**src/rtl/fetch_unit.sv**
```systemverilog
// Byte-serial instruction fetch: opcode, register byte, optional little-endian immediate, valid/ready to decode.
// Optional macro FETCH_SKIP_NOP_EN: opcode 8'h00 is fetched in full but never presented.
module fetch_unit #(
  parameter int                ADDR_W    = 32,
  parameter logic [ADDR_W-1:0] RESET_PC  = '0,
  parameter int                IMM_BYTES = 4
) (
  input  logic                   clk,
  input  logic                   rst,
  output logic                   mem_req,
  output logic [ADDR_W-1:0]      mem_addr,
  input  logic                   mem_ready,
  input  logic [7:0]             mem_rdata,
  output logic                   instr_valid,
  input  logic                   instr_ready,
  output logic [7:0]             opcode,
  output logic [3:0]             rdest,
  output logic [3:0]             rsrc1,
  output logic [8*IMM_BYTES-1:0] immediate,
  output logic [ADDR_W-1:0]      instr_pc,
  output logic [ADDR_W-1:0]      next_pc,
  input  logic                   jump_valid,
  input  logic [ADDR_W-1:0]      jump_target,
  input  logic                   halt
);
  typedef enum logic [2:0] {FETCH_OP, FETCH_REG, FETCH_IMM, PRESENT, HALTED} state_t;

  state_t            state, state_nxt;
  logic [ADDR_W-1:0] pc, pc_inc;
  logic [2:0]        byte_cnt;
  logic              started, accept, handshake, has_imm, last_imm, skip_nop;

  assign pc_inc      = pc + ADDR_W'(1);
  assign has_imm     = opcode[5] | opcode[6];
  assign last_imm    = (byte_cnt == 3'(IMM_BYTES - 1));
`ifdef FETCH_SKIP_NOP_EN
  assign skip_nop    = (opcode == 8'h00);
`else
  assign skip_nop    = 1'b0;
`endif
  // started keeps mem_req low for the first cycle after reset release
  assign mem_req     = started && (state == FETCH_OP || state == FETCH_REG || state == FETCH_IMM);
  assign mem_addr    = pc;
  assign accept      = mem_req && mem_ready;
  assign instr_valid = (state == PRESENT);
  assign handshake   = instr_valid && instr_ready;

  always_ff @(posedge clk) begin
    if (!rst) state <= FETCH_OP;
    else      state <= state_nxt;
  end

  always_comb begin
    state_nxt = state;
    case (state)
      FETCH_OP:  if (accept) state_nxt = FETCH_REG;
      FETCH_REG: begin
        if (accept) begin
          if (has_imm)       state_nxt = FETCH_IMM;
          else if (skip_nop) state_nxt = FETCH_OP;
          else               state_nxt = PRESENT;
        end
      end
      FETCH_IMM: if (accept && last_imm) state_nxt = PRESENT;
      PRESENT:   if (handshake) state_nxt = halt ? HALTED : FETCH_OP;
      HALTED:    state_nxt = HALTED;
      default:   state_nxt = FETCH_OP;
    endcase
    // a redirect overrides everything; a same-cycle handshake has already been consumed
    if (jump_valid) state_nxt = FETCH_OP;
  end

  always_ff @(posedge clk) begin
    if (!rst) begin
      started   <= 1'b0;
      pc        <= RESET_PC;
      byte_cnt  <= '0;
      opcode    <= '0;
      rdest     <= '0;
      rsrc1     <= '0;
      immediate <= '0;
      instr_pc  <= '0;
      next_pc   <= '0;
    end else begin
      started <= 1'b1;
      if (jump_valid) begin
        pc       <= jump_target;
        byte_cnt <= '0;
      end else if (accept) begin
        pc <= pc_inc;
        case (state)
          FETCH_OP: begin
            opcode    <= mem_rdata;
            instr_pc  <= pc;
            immediate <= '0;
            byte_cnt  <= '0;
          end
          FETCH_REG: begin
            rdest <= mem_rdata[7:4];
            rsrc1 <= mem_rdata[3:0];
            if (!has_imm) next_pc <= pc_inc;
          end
          FETCH_IMM: begin
            immediate[{byte_cnt, 3'b000} +: 8] <= mem_rdata;
            byte_cnt <= byte_cnt + 3'd1;
            if (last_imm) next_pc <= pc_inc;
          end
          default: ;
        endcase
      end
    end
  end
endmodule

```
**config.mk**
```make
export PLATFORM = asap7
export DESIGN_NAME = fetch_unit
export DESIGN_NICKNAME = d
export VERILOG_FILES = /design/src/rtl/fetch_unit.sv
export SDC_FILE = /design/constraint.sdc
export NUM_CORES = 1
export LEC_CHECK = 0
export BUFFER_PORTS_ARGS = -buffer_cell BUFx2_ASAP7_75t_R
export CAP_MARGIN = 10
export CORE_MARGIN = 1
export CORE_UTILIZATION = 40
export CORNER = WC
export DETAILED_ROUTE_END_ITERATION = 12
export PLACE_DENSITY_LB_ADDON = 0.25
export SKIP_CTS_REPAIR_TIMING = 1
export SYNTH_ARGS = -nofsm -noshare
export SYNTH_HDL_FRONTEND = slang
export SYNTH_SLANG_ARGS = --single-unit
export TNS_END_PERCENT = 5
```
**constraint.sdc**
```tcl
# times in ps, capacitances in fF
create_clock -name clk -period 1430 [get_ports clk]
set_input_delay 214.5 -clock clk [delete_from_list [all_inputs] [get_ports clk]]
set_output_delay 214.5 -clock clk [all_outputs]
set_load 2 [all_outputs]
```
==> results.cfg, run 1 <==
[min_path]
hold_path.class = flop to flop
hold_start = next_pc[6]$_SDFFE_PN0P_

[floorplan]
fp.dieArea_sq_um = 356.7
die_width_um = 18.89
start_util = 0.4044
die_h_um = 18.89
placeableCoreArea_sq_um = 282.0
io_pins = 192
std_cell_rows = 62

[sta]
relSlewSlack = 0.1720
period_share = 0.4980
worst_slew_pin_slew_ps = 265.0
setup_viol = 0
hold_slack_ps = 91.45
tns_ps = 0
rsz0062_at_grt = false
skew_ps = 9.051
max_freq_mhz = 1404
post-route-min-period_ps = 712.1
final-hold-violation-count = 0
slew_violations = 0

[final_layout]
seqCellArea_sq_um = 44.03
syn_to_final_growth_pct = 11.98
drive_gt1_frac = 0.4367
design.final.nets = 1085
fillers = 1498
antennaDiodeCount = 0
multi_input_area_sq_um = 52.63
mostFrequentLayoutCells = 196 x BUFx2, 154 x INVx1, 151 x DFFHQNx1, 88 x OA211x2
final_common_cell = BUFx2

[detailed_routing]
routed_wl_mm = 2.657
viasPerCell = 7.069
drcViolationCount = 0
postRouteAntennaNets = 0
first_pass_iters = 4
first_iter_violations = 171
wire_per_inst_um = 2.261
vias = 8306

[yosys]
syn-num-nets = 1007
ys_ff_latch = 151
yosys.area_share.simple = 0.2107
synth_top_cell_by_area = DFFHQNx1
synth-compound-area-share = 0.2353
synth-seq-area-share = 0.3860
synth_flop_cell = DFFHQNx1
async_flop_share = 0
synth_top_cell_area_share = 0.3860
syn_area_per_cell_sq_um = 0.1187
synth_comb_area_leader = compound AO/OA/AOI/OAI gates
yosys.area_share.adder = 0
synth-xor-area-share = 0.01547
syn_area_sq_um = 114.1
synthTopCellsByArea = DFFHQNx1 39%, OA211x2 9.0%, BUFx2 7.5%, INVx1 5.9%, OA21x2 5.5%
syn_inst = 961
yosysUniqueCellTypes = 29
yosys_warnings = 1

[worst_setup_path]
critPathMaxStageDelay_ps = 137
crit_path_max_fanout = 35
crit_start = jump_valid
crit_path_cell_trace = BUFx2 > INVx2 > AND5x1 > OA211x2 > OA211x2 > OR3x1
crit_end = next_pc[31]$_SDFFE_PN0P_
path_depth = 6
arrival_ps = 819
crit_path_end_kind = flop
worst_r2r_path_depth = 6
cp_num_buf_inv = 2
worstPathRequired_ps = 1537
path_delay_family = buffers and inverters
r2r_slack_ps = 823
crit_type = input port to flop
crit_top_cell = OA211x2
r2r_end = mem_addr[17]$_SDFFE_PN0P_
slowest_stage = INVx2
cp-start-kind = input port
r2r_start = state[2]$_SDFFE_PP0P_

[clock_network]
cts_tree = built
cts_made_buffers = 17
clk_pin_slew_ps = 24
clock-root-buffer = BUFx4
clockBufferDepth = 2
clock_sinks = 151
clk_latency_ps = 126
cts.htree.levels = 4

[global_routing]
grt_util_m3 = 0.1710
grt_util_m2 = 0.2030
grt_pass1_wl_mm = 4.052
grt_max_degree = 102
track_usage = 0.08930
grt_use_m4 = 0.03509
grt-ovfl-total = 0
top_usage_layer = M2
grt_pass1_vias = 7496

[placed_design]
port_buffers = 191
finalWeightedCongestion = 0.5635
post-dp-hpwl_mm = 1.875

[run_status]
run_status = finished clean

[power]
peakVddDrop_mv = 0.7217
p_leak_nw = 1796
power.density_nw_per_um2 = 1896

[run]
maxCapViolations = 0
-- final cells by class --
cell class | instances | share of cell area
Multi-Input combinational cell | 518 | 0.4121
Sequential cell | 151 | 0.3447
Timing Repair Buffer | 196 | 0.1124
Inverter | 155 | 0.05320
Clock buffer | 25 | 0.04521
Tap cell | 124 | 0.02831
Clock inverter | 6 | 0.003995
-- per-layer routing --
layer,wire (um),up-vias
M7,7,-
M6,0,2
M5,92,2
M4,237,117
M3,1248,478
M2,1070,4424
M1,-,3283
-- stage by stage --
stage                 util  cells  area [sq um]  setup slack (ps)  total power, mW
global route        0.4529   1175         127.7             703.5           0.2483
finish              0.4529   1175         127.7             717.9           0.2421
CTS                 0.4529   1175         127.7             721.4           0.2435
global placement    0.4306   1144         121.4             605.3           0.1365
floorplan                -    961         114.1             870.8           0.1308
detailed placement  0.4306   1144         121.4             603.5           0.1364
-- Yosys cell counts (4+ instances only) --
cell type  count
INVx1        155
DFFHQNx1     151
BUFx2        118
OA211x2       88
NAND2x1       62
OA21x2        62
AO21x1        53
AND2x2        51
AND3x1        42
NOR2x1        24
OR3x1         22
OR4x1         19
OR2x2         17
OAI21x1       14
BUFx3         11
XNOR2x2       11
AO22x1         9
AND5x1         8
OR5x1          8
AND4x1         5
AO32x1         5
AOI211x1       5
AOI21x1        5
BUFx4f         4
BUFx6f         4
NOR3x1         4
-- cell families after synthesis --
family                    count (synthesis)
AOI/OAI and AO/OA                       245
xor gates and xnor gates                 11
buffers and inverters                   292
DFF                                     151
and+or+nand+nor                         262
-- worst min-delay path by stage --
| stage | to | slack (ps) | cells after the start |
|---|---|---|---|
| floorplan | next_pc[6]$_SDFFE_PN0P_ | 82 | 1 |
| global placement | next_pc[6]$_SDFFE_PN0P_ | 86 | 1 |
| detailed placement | next_pc[6]$_SDFFE_PN0P_ | 91 | 1 |
| CTS | next_pc[6]$_SDFFE_PN0P_ | 91 | 1 |
| global route | next_pc[6]$_SDFFE_PN0P_ | 97 | 1 |
| finish | next_pc[6]$_SDFFE_PN0P_ | 91 | 1 |
-- report_power, final --
group | internal (mW) | leakage (nW) | switching (mW)
Clock | 0.0692 | 130 | 0.0398
Sequential | 0.103 | 396 | 0.00324
Combinational | 0.0124 | 1270 | 0.0132
Total | 0.184 | 1800 | 0.0562
-- state kept, by name, indices dropped and copies added, names as in the netlist --
| name | flops |
|---|---|
| opcode | 8 |
| state | 3 |
| instr_pc | 32 |
| next_pc | 32 |
| immediate | 32 |
| rdest | 4 |
| byte_cnt | 3 |
| mem_addr | 32 |
| started | 1 |
| rsrc1 | 4 |
(Power assumes the default switching activity.)
==> inputs of run 2 (changes only) <==
--- a/config.mk
+++ b/config.mk
@@ -5,6 +5,7 @@
 export SDC_FILE = /design/constraint.sdc
 export NUM_CORES = 1
 export LEC_CHECK = 0
+export ABC_AREA = 1
 export BUFFER_PORTS_ARGS = -buffer_cell BUFx2_ASAP7_75t_R
 export CAP_MARGIN = 10
 export CORE_MARGIN = 1
==> constraint.sdc (replaced) <==
# times in ps, capacitances in fF
create_clock -name clk -period 615 [get_ports clk]
set_input_delay 92.25 -clock clk [delete_from_list [all_inputs] [get_ports clk]]
set_output_delay 92.25 -clock clk [all_outputs]
set_load 2 [all_outputs]
==> run 2 against run 1 <==
Net effect:
- combinational power grew to 2.5 times the previous value
- clock-buffer cell count grew 3
- first-iteration DRC count decreased by 19%
- sequential share of layout area down 4.2 points
- total power grew 140%
- flip-flop and latch count stayed put
- synthesized area is 6.9% higher
==> results.cfg, run 2 <==
[run_status]
run_status = finished clean

[sta]
hold_slack_ps = 9.805
tns_ps = 0
rsz0062_at_grt = false
worst_slew_pin_slew_ps = 228.8
setup_viol = 0
period_share = 0.8900
skew_ps = 8.699
post-route-min-period_ps = 547.4
final-hold-violation-count = 0
max_freq_mhz = 1827
relSlewSlack = 0.2851
slew_violations = 0
worst_slack_ps = 67.64

[final_layout]
syn_to_final_growth_pct = 19.35
final_common_cell = BUFx2
multi_input_area_sq_um = 65.60
final_cells = 1322
final_util = 0.4843
antennaDiodeCount = 0
fillers = 1658
final_cell_area_sq_um = 145.5
mostFrequentLayoutCells = 230 x BUFx2, 169 x INVx1, 151 x DFFHQNx1, 145 x AOI21x1, 128 x NAND2x1
seqCellArea_sq_um = 44.03
drive_gt1_frac = 0.3065
design.final.nets = 1227

[detailed_routing]
m4_length_um = 204
m3_length_mm = 1.282
drcViolationCount = 0
viasPerCell = 6.697
wire_per_inst_um = 2.095
vias = 8853
first_pass_iters = 3
first_iter_violations = 139
routed_wl_mm = 2.769
wirelength_m2_mm = 1.179
postRouteAntennaNets = 0

[yosys]
synth_top_cell_area_share = 0.3612
yosys.area_share.adder = 0
synth_common_cells = 170 x INVx1, 151 x DFFHQNx1, 145 x AOI21x1
syn_inst = 979
ys_ff_latch = 151
syn_area_per_cell_sq_um = 0.1245
synthTopCellsByArea = DFFHQNx1 36%, AOI21x1 14%, NAND2x1 9.2%, OAI21x1 6.7%, INVx1 6.1%
synth_top_cell_by_area = DFFHQNx1
yosys.area_share.simple = 0.2307
synth_comb_area_leader = compound AO/OA/AOI/OAI gates
synth-xor-area-share = 0.01973
yosysMostFrequentCell = INVx1
async_flop_share = 0
synth-seq-area-share = 0.3612
syn-num-nets = 1025
synth_flop_cell = DFFHQNx1
yosys_warnings = 1
syn_area_sq_um = 121.9
synth-compound-area-share = 0.2876
yosysUniqueCellTypes = 32

[global_routing]
grt_pass1_vias = 7989
grt_pass1_wl_mm = 4.256
grt-ovfl-total = 0
grt_max_degree = 59
track_usage = 0.08835

[worst_setup_path]
crit_path_cell_trace = INVx1 > NAND3x2 > NAND2x2 > OAI21x1 > NOR2x2 > BUFx3 > OAI21x1 > AOI21x1
crit_end = next_pc[29]$_SDFFE_PN0P_
r2r_start = byte_cnt[0]$_SDFFE_PP0P_
crit_path_max_fanout = 31
crit_top_cell = OAI21x1
crit_start = byte_cnt[0]$_SDFFE_PP0P_
worst_r2r_path_depth = 8
arrival_ps = 644
cp-start-kind = flop
crit_type = flop to flop
r2r_end = next_pc[29]$_SDFFE_PN0P_
r2r_slack_ps = 68
slowest_stage = DFFHQNx1
worstPathRequired_ps = 711
crit_path_end_kind = flop
critPathMaxStageDelay_ps = 105

[placed_design]
post-dp-hpwl_mm = 2.101
placed_area_sq_um = 136.5
port_buffers = 191
dp_cells = 1259
finalWeightedCongestion = 0.5551
place_ws_ps = 81.77

[floorplan]
fp.dieArea_sq_um = 378.6
die_h_um = 19.46
std_cell_rows = 64
placeableCoreArea_sq_um = 300.5
die_width_um = 19.46
start_util = 0.4058
io_pins = 192

[power]
power.density_nw_per_um2 = 3994
p_leak_nw = 1851
p_total_uw = 581.1
peakVddDrop_mv = 2.062

[min_path]
hold_path.class = input port to flop

[clock_network]
clk_pin_slew_ps = 24
cts_made_buffers = 17
cts.htree.levels = 4
clockBufferDepth = 2
cts_tree = built
clock-root-buffer = BUFx4
clk_latency_ps = 125
clock_sinks = 151

[run]
maxCapViolations = 0
[run 2: final cells by class]
cell class	instances	share of cell area
Clock inverter	4	0.002305
Multi-Input combinational cell	601	0.4508
Tap cell	128	0.02565
Sequential cell	151	0.3026
Timing Repair Buffer	237	0.1214
Clock buffer	28	0.04419
Inverter	173	0.05301
[run 2: power by group]
| part | internal, mW | total [mW] | switching [mW] | leakage, nW |
|---|---|---|---|---|
| clock | 0.176 | 0.268 | 0.0912 | 141 |
| combinational | 0.0265 | 0.0679 | 0.0401 | 1320 |
| sequential | 0.238 | 0.245 | 0.00701 | 393 |
[run 2: worst min path at each step]
stage,startpoint,to,slack [ps],cells past startpoint
4_1_cts,jump_target[5],mem_addr[5]$_SDFFE_PN0P_,-7,3
5_1_grt,jump_target[25],mem_addr[25]$_SDFFE_PN0P_,0.2,3
6_report,jump_target[25],mem_addr[25]$_SDFFE_PN0P_,10,3
3_5_place_dp,rdest[0]$_SDFFE_PN0P_,rdest[0]$_SDFFE_PN0P_,80,1
2_1_floorplan,rdest[0]$_SDFFE_PN0P_,rdest[0]$_SDFFE_PN0P_,76,1
3_3_place_gp,rdest[3]$_SDFFE_PN0P_,rdest[3]$_SDFFE_PN0P_,78,1
[run 2: kinds of logic (layout without fill, tap and decap cells)]
group | count (synthesis) | count (layout)
XOR/XNOR | 15 | 15
AO/OA/AOI/OAI | 298 | 298
AND/OR/NAND/NOR | 288 | 288
buffers and inverters | 227 | 442
flip-flops | 151 | 151
[run 2: critical path: cells and delay by family (launching register included)]
family	cells	cell delay (ps)
compound gates	3	104
buf+inv	2	150
flops	1	105
simple gates	3	140
[run 2: per-layer routing]
layer / GRT usage / share of wire
M7: 0 / 0
M6: 0 / 0
M5: 0.02568 / 0.037
M4: 0.03176 / 0.074
M3: 0.1662 / 0.46
M2: 0.2082 / 0.43
==> inputs of run 3 (changes only) <==
--- a/config.mk
+++ b/config.mk
@@ -5,12 +5,12 @@
 export SDC_FILE = /design/constraint.sdc
 export NUM_CORES = 1
 export LEC_CHECK = 0
-export ABC_AREA = 1
 export BUFFER_PORTS_ARGS = -buffer_cell BUFx2_ASAP7_75t_R
 export CAP_MARGIN = 10
 export CORE_MARGIN = 1
 export CORE_UTILIZATION = 40
 export CORNER = WC
+export CTS_BUF_LIST = BUFx16f_ASAP7_75t_R
 export DETAILED_ROUTE_END_ITERATION = 12
 export PLACE_DENSITY_LB_ADDON = 0.25
 export SKIP_CTS_REPAIR_TIMING = 1
==> run 3 against run 2 <==
Net effect:
- via count decreased by 5.1%
- critical path depth decreased by 2
- routed wire length decreased by 3.8%
- critical endpoint is now instr_pc[25]$_SDFFE_PN0P_
- highest routed layer unchanged
==> results.cfg, run 3 (synthesized netlist as in run 1, its figures left out) <==
[detailed_routing]
wire_per_inst_um = 2.247
postRouteAntennaNets = 0
routed_wl_mm = 2.665
drcViolationCount = 0
viasPerCell = 7.083
first_pass_iters = 4
first_iter_violations = 184
vias = 8400

[sta]
period_share = 0.8947
post-route-min-period_ps = 550.2
rsz0062_at_grt = false
final-hold-violation-count = 0
tns_ps = 0
skew_ps = 7.369
setup_viol = 0
slew_violations = 0
worst_slew_pin_slew_ps = 209.3
max_freq_mhz = 1817
relSlewSlack = 0.3459

[worst_setup_path]
crit_path_max_fanout = 40
worst_r2r_path_depth = 6
slowest_stage = DFFHQNx1
cp-start-kind = flop
cp_num_buf_inv = 1
r2r_slack_ps = 65
worstPathRequired_ps = 673
critPathMaxStageDelay_ps = 118
crit_path_end_kind = flop
r2r_end = instr_pc[25]$_SDFFE_PN0P_
r2r_start = state[1]$_SDFFE_PP0P_
path_delay_family = simple AND/OR/NAND/NOR gates
crit_type = flop to flop
arrival_ps = 609
crit_path_cell_trace = NOR2x1 > OR5x1 > OR4x1 > BUFx3 > NAND2x1 > OA211x2

[power]
p_int_uw = 457.9
p_comb_frac = 0.101
power_frac_clock = 0.491
power_switching_uw = 147.1
peakVddDrop_mv = 2.449
p_total_uw = 606.8
p_sw_frac = 0.2423
power.density_nw_per_um2 = 4655
p_seq_frac = 0.408
p_leak_nw = 1848

[min_path]
min_to = mem_addr[22]$_SDFFE_PN0P_
worstHoldPathCells = 3
hold_start = jump_target[22]
hold_path.class = input port to flop

[final_layout]
final_common_cell = BUFx2
final_cells = 1186
design.final.nets = 1095
syn_to_final_growth_pct = 14.28
fillers = 1500
final_cell_area_sq_um = 130.3
drive_gt1_frac = 0.4416
mostFrequentLayoutCells = 201 x BUFx2, 155 x INVx1, 151 x DFFHQNx1, 88 x OA211x2
antennaDiodeCount = 0

[floorplan]
placeableCoreArea_sq_um = 282.0
die_h_um = 18.89
start_util = 0.4044
std_cell_rows = 62
fp.dieArea_sq_um = 356.7
die_width_um = 18.89
io_pins = 192

[global_routing]
grt_max_degree = 95
track_usage = 0.08946
grt-ovfl-total = 0
grt_pass1_vias = 7669
grt_pass1_wl_mm = 4.084

[placed_design]
port_buffers = 191
dp_cells = 1154
placed_area_sq_um = 122.3
post-dp-hpwl_mm = 1.893
finalWeightedCongestion = 0.5709

[clock_network]
clk_latency_ps = 83
cts_made_buffers = 17
clk_pin_slew_ps = 18
clock-root-buffer = BUFx16f
cts_tree = built
cts.htree.levels = 4
clock_sinks = 151
clockBufferDepth = 2

[run]
maxCapViolations = 0

[run_status]
run_status = finished clean
run 3: area by class of cell:
cell class	count	area, sq um	share of cell area
clock buffer	21	6.736	0.05168
inverter	155	6.794	0.05213
multi-input combinational	518	52.63	0.4038
sequential	151	44.03	0.3378
tap	124	3.616	0.02774
clock inverter	11	1.356	0.01040
timing repair buffer	206	15.18	0.1164
run 3: power by group through the flow:
stage               Clock [mW]  Combinational (mW)  Sequential (mW)
floorplan                    0              0.0497            0.252
global placement             0              0.0615            0.254
detailed placement           0              0.0616            0.254
CTS                      0.300              0.0619            0.248
global route             0.308              0.0647            0.248
finish                   0.298              0.0612            0.248
run 3: how the worst max path moves through the flow:
stage / start / to / slack [ps] / cells past startpoint
floorplan: state[1]$_SDFFE_PP0P_ / instr_pc[8]$_SDFFE_PN0P_ / 141 / 9
global route: state[1]$_SDFFE_PP0P_ / instr_pc[25]$_SDFFE_PN0P_ / 53 / 6
finish: state[1]$_SDFFE_PP0P_ / instr_pc[25]$_SDFFE_PN0P_ / 65 / 6
CTS: state[1]$_SDFFE_PP0P_ / instr_pc[14]$_SDFFE_PN0P_ / 83 / 6
global placement: state[1]$_SDFFE_PP0P_ / instr_pc[18]$_SDFFE_PN0P_ / 90 / 6
detailed placement: state[1]$_SDFFE_PP0P_ / instr_pc[14]$_SDFFE_PN0P_ / 88 / 6
run 3: through the flow:
step,hold slack (ps),setup slack (ps),utilization
after CTS,46.06,82.62,0.4622
after global routing,46.82,53.24,0.4622
after global placement,86.63,90.48,0.4335
after detailed placement,88.14,87.73,0.4335
final,48.10,64.75,0.4622
after floorplan,76.23,140.7,-
run 3: layer usage:
metal / routed length [um] / up-vias / global-route usage / part of all wire
M1: - / 3304 / - / -
M2: 1063 / 4486 / 0.1995 / 0.40
M3: 1260 / 490 / 0.1755 / 0.47
M4: 249 / 120 / 0.03749 / 0.093
M5: 91 / 0 / 0.02428 / 0.034
M6: 0 / 0 / 0 / 0
M7: 0 / - / 0 / 0
run 3: worst register-to-register path, stage by stage (launching register included):
cell	delay, ps
DFFHQNx1	118
NOR2x1	52
OR5x1	97
OR4x1	72
BUFx3	73
NAND2x1	69
OA211x2	46
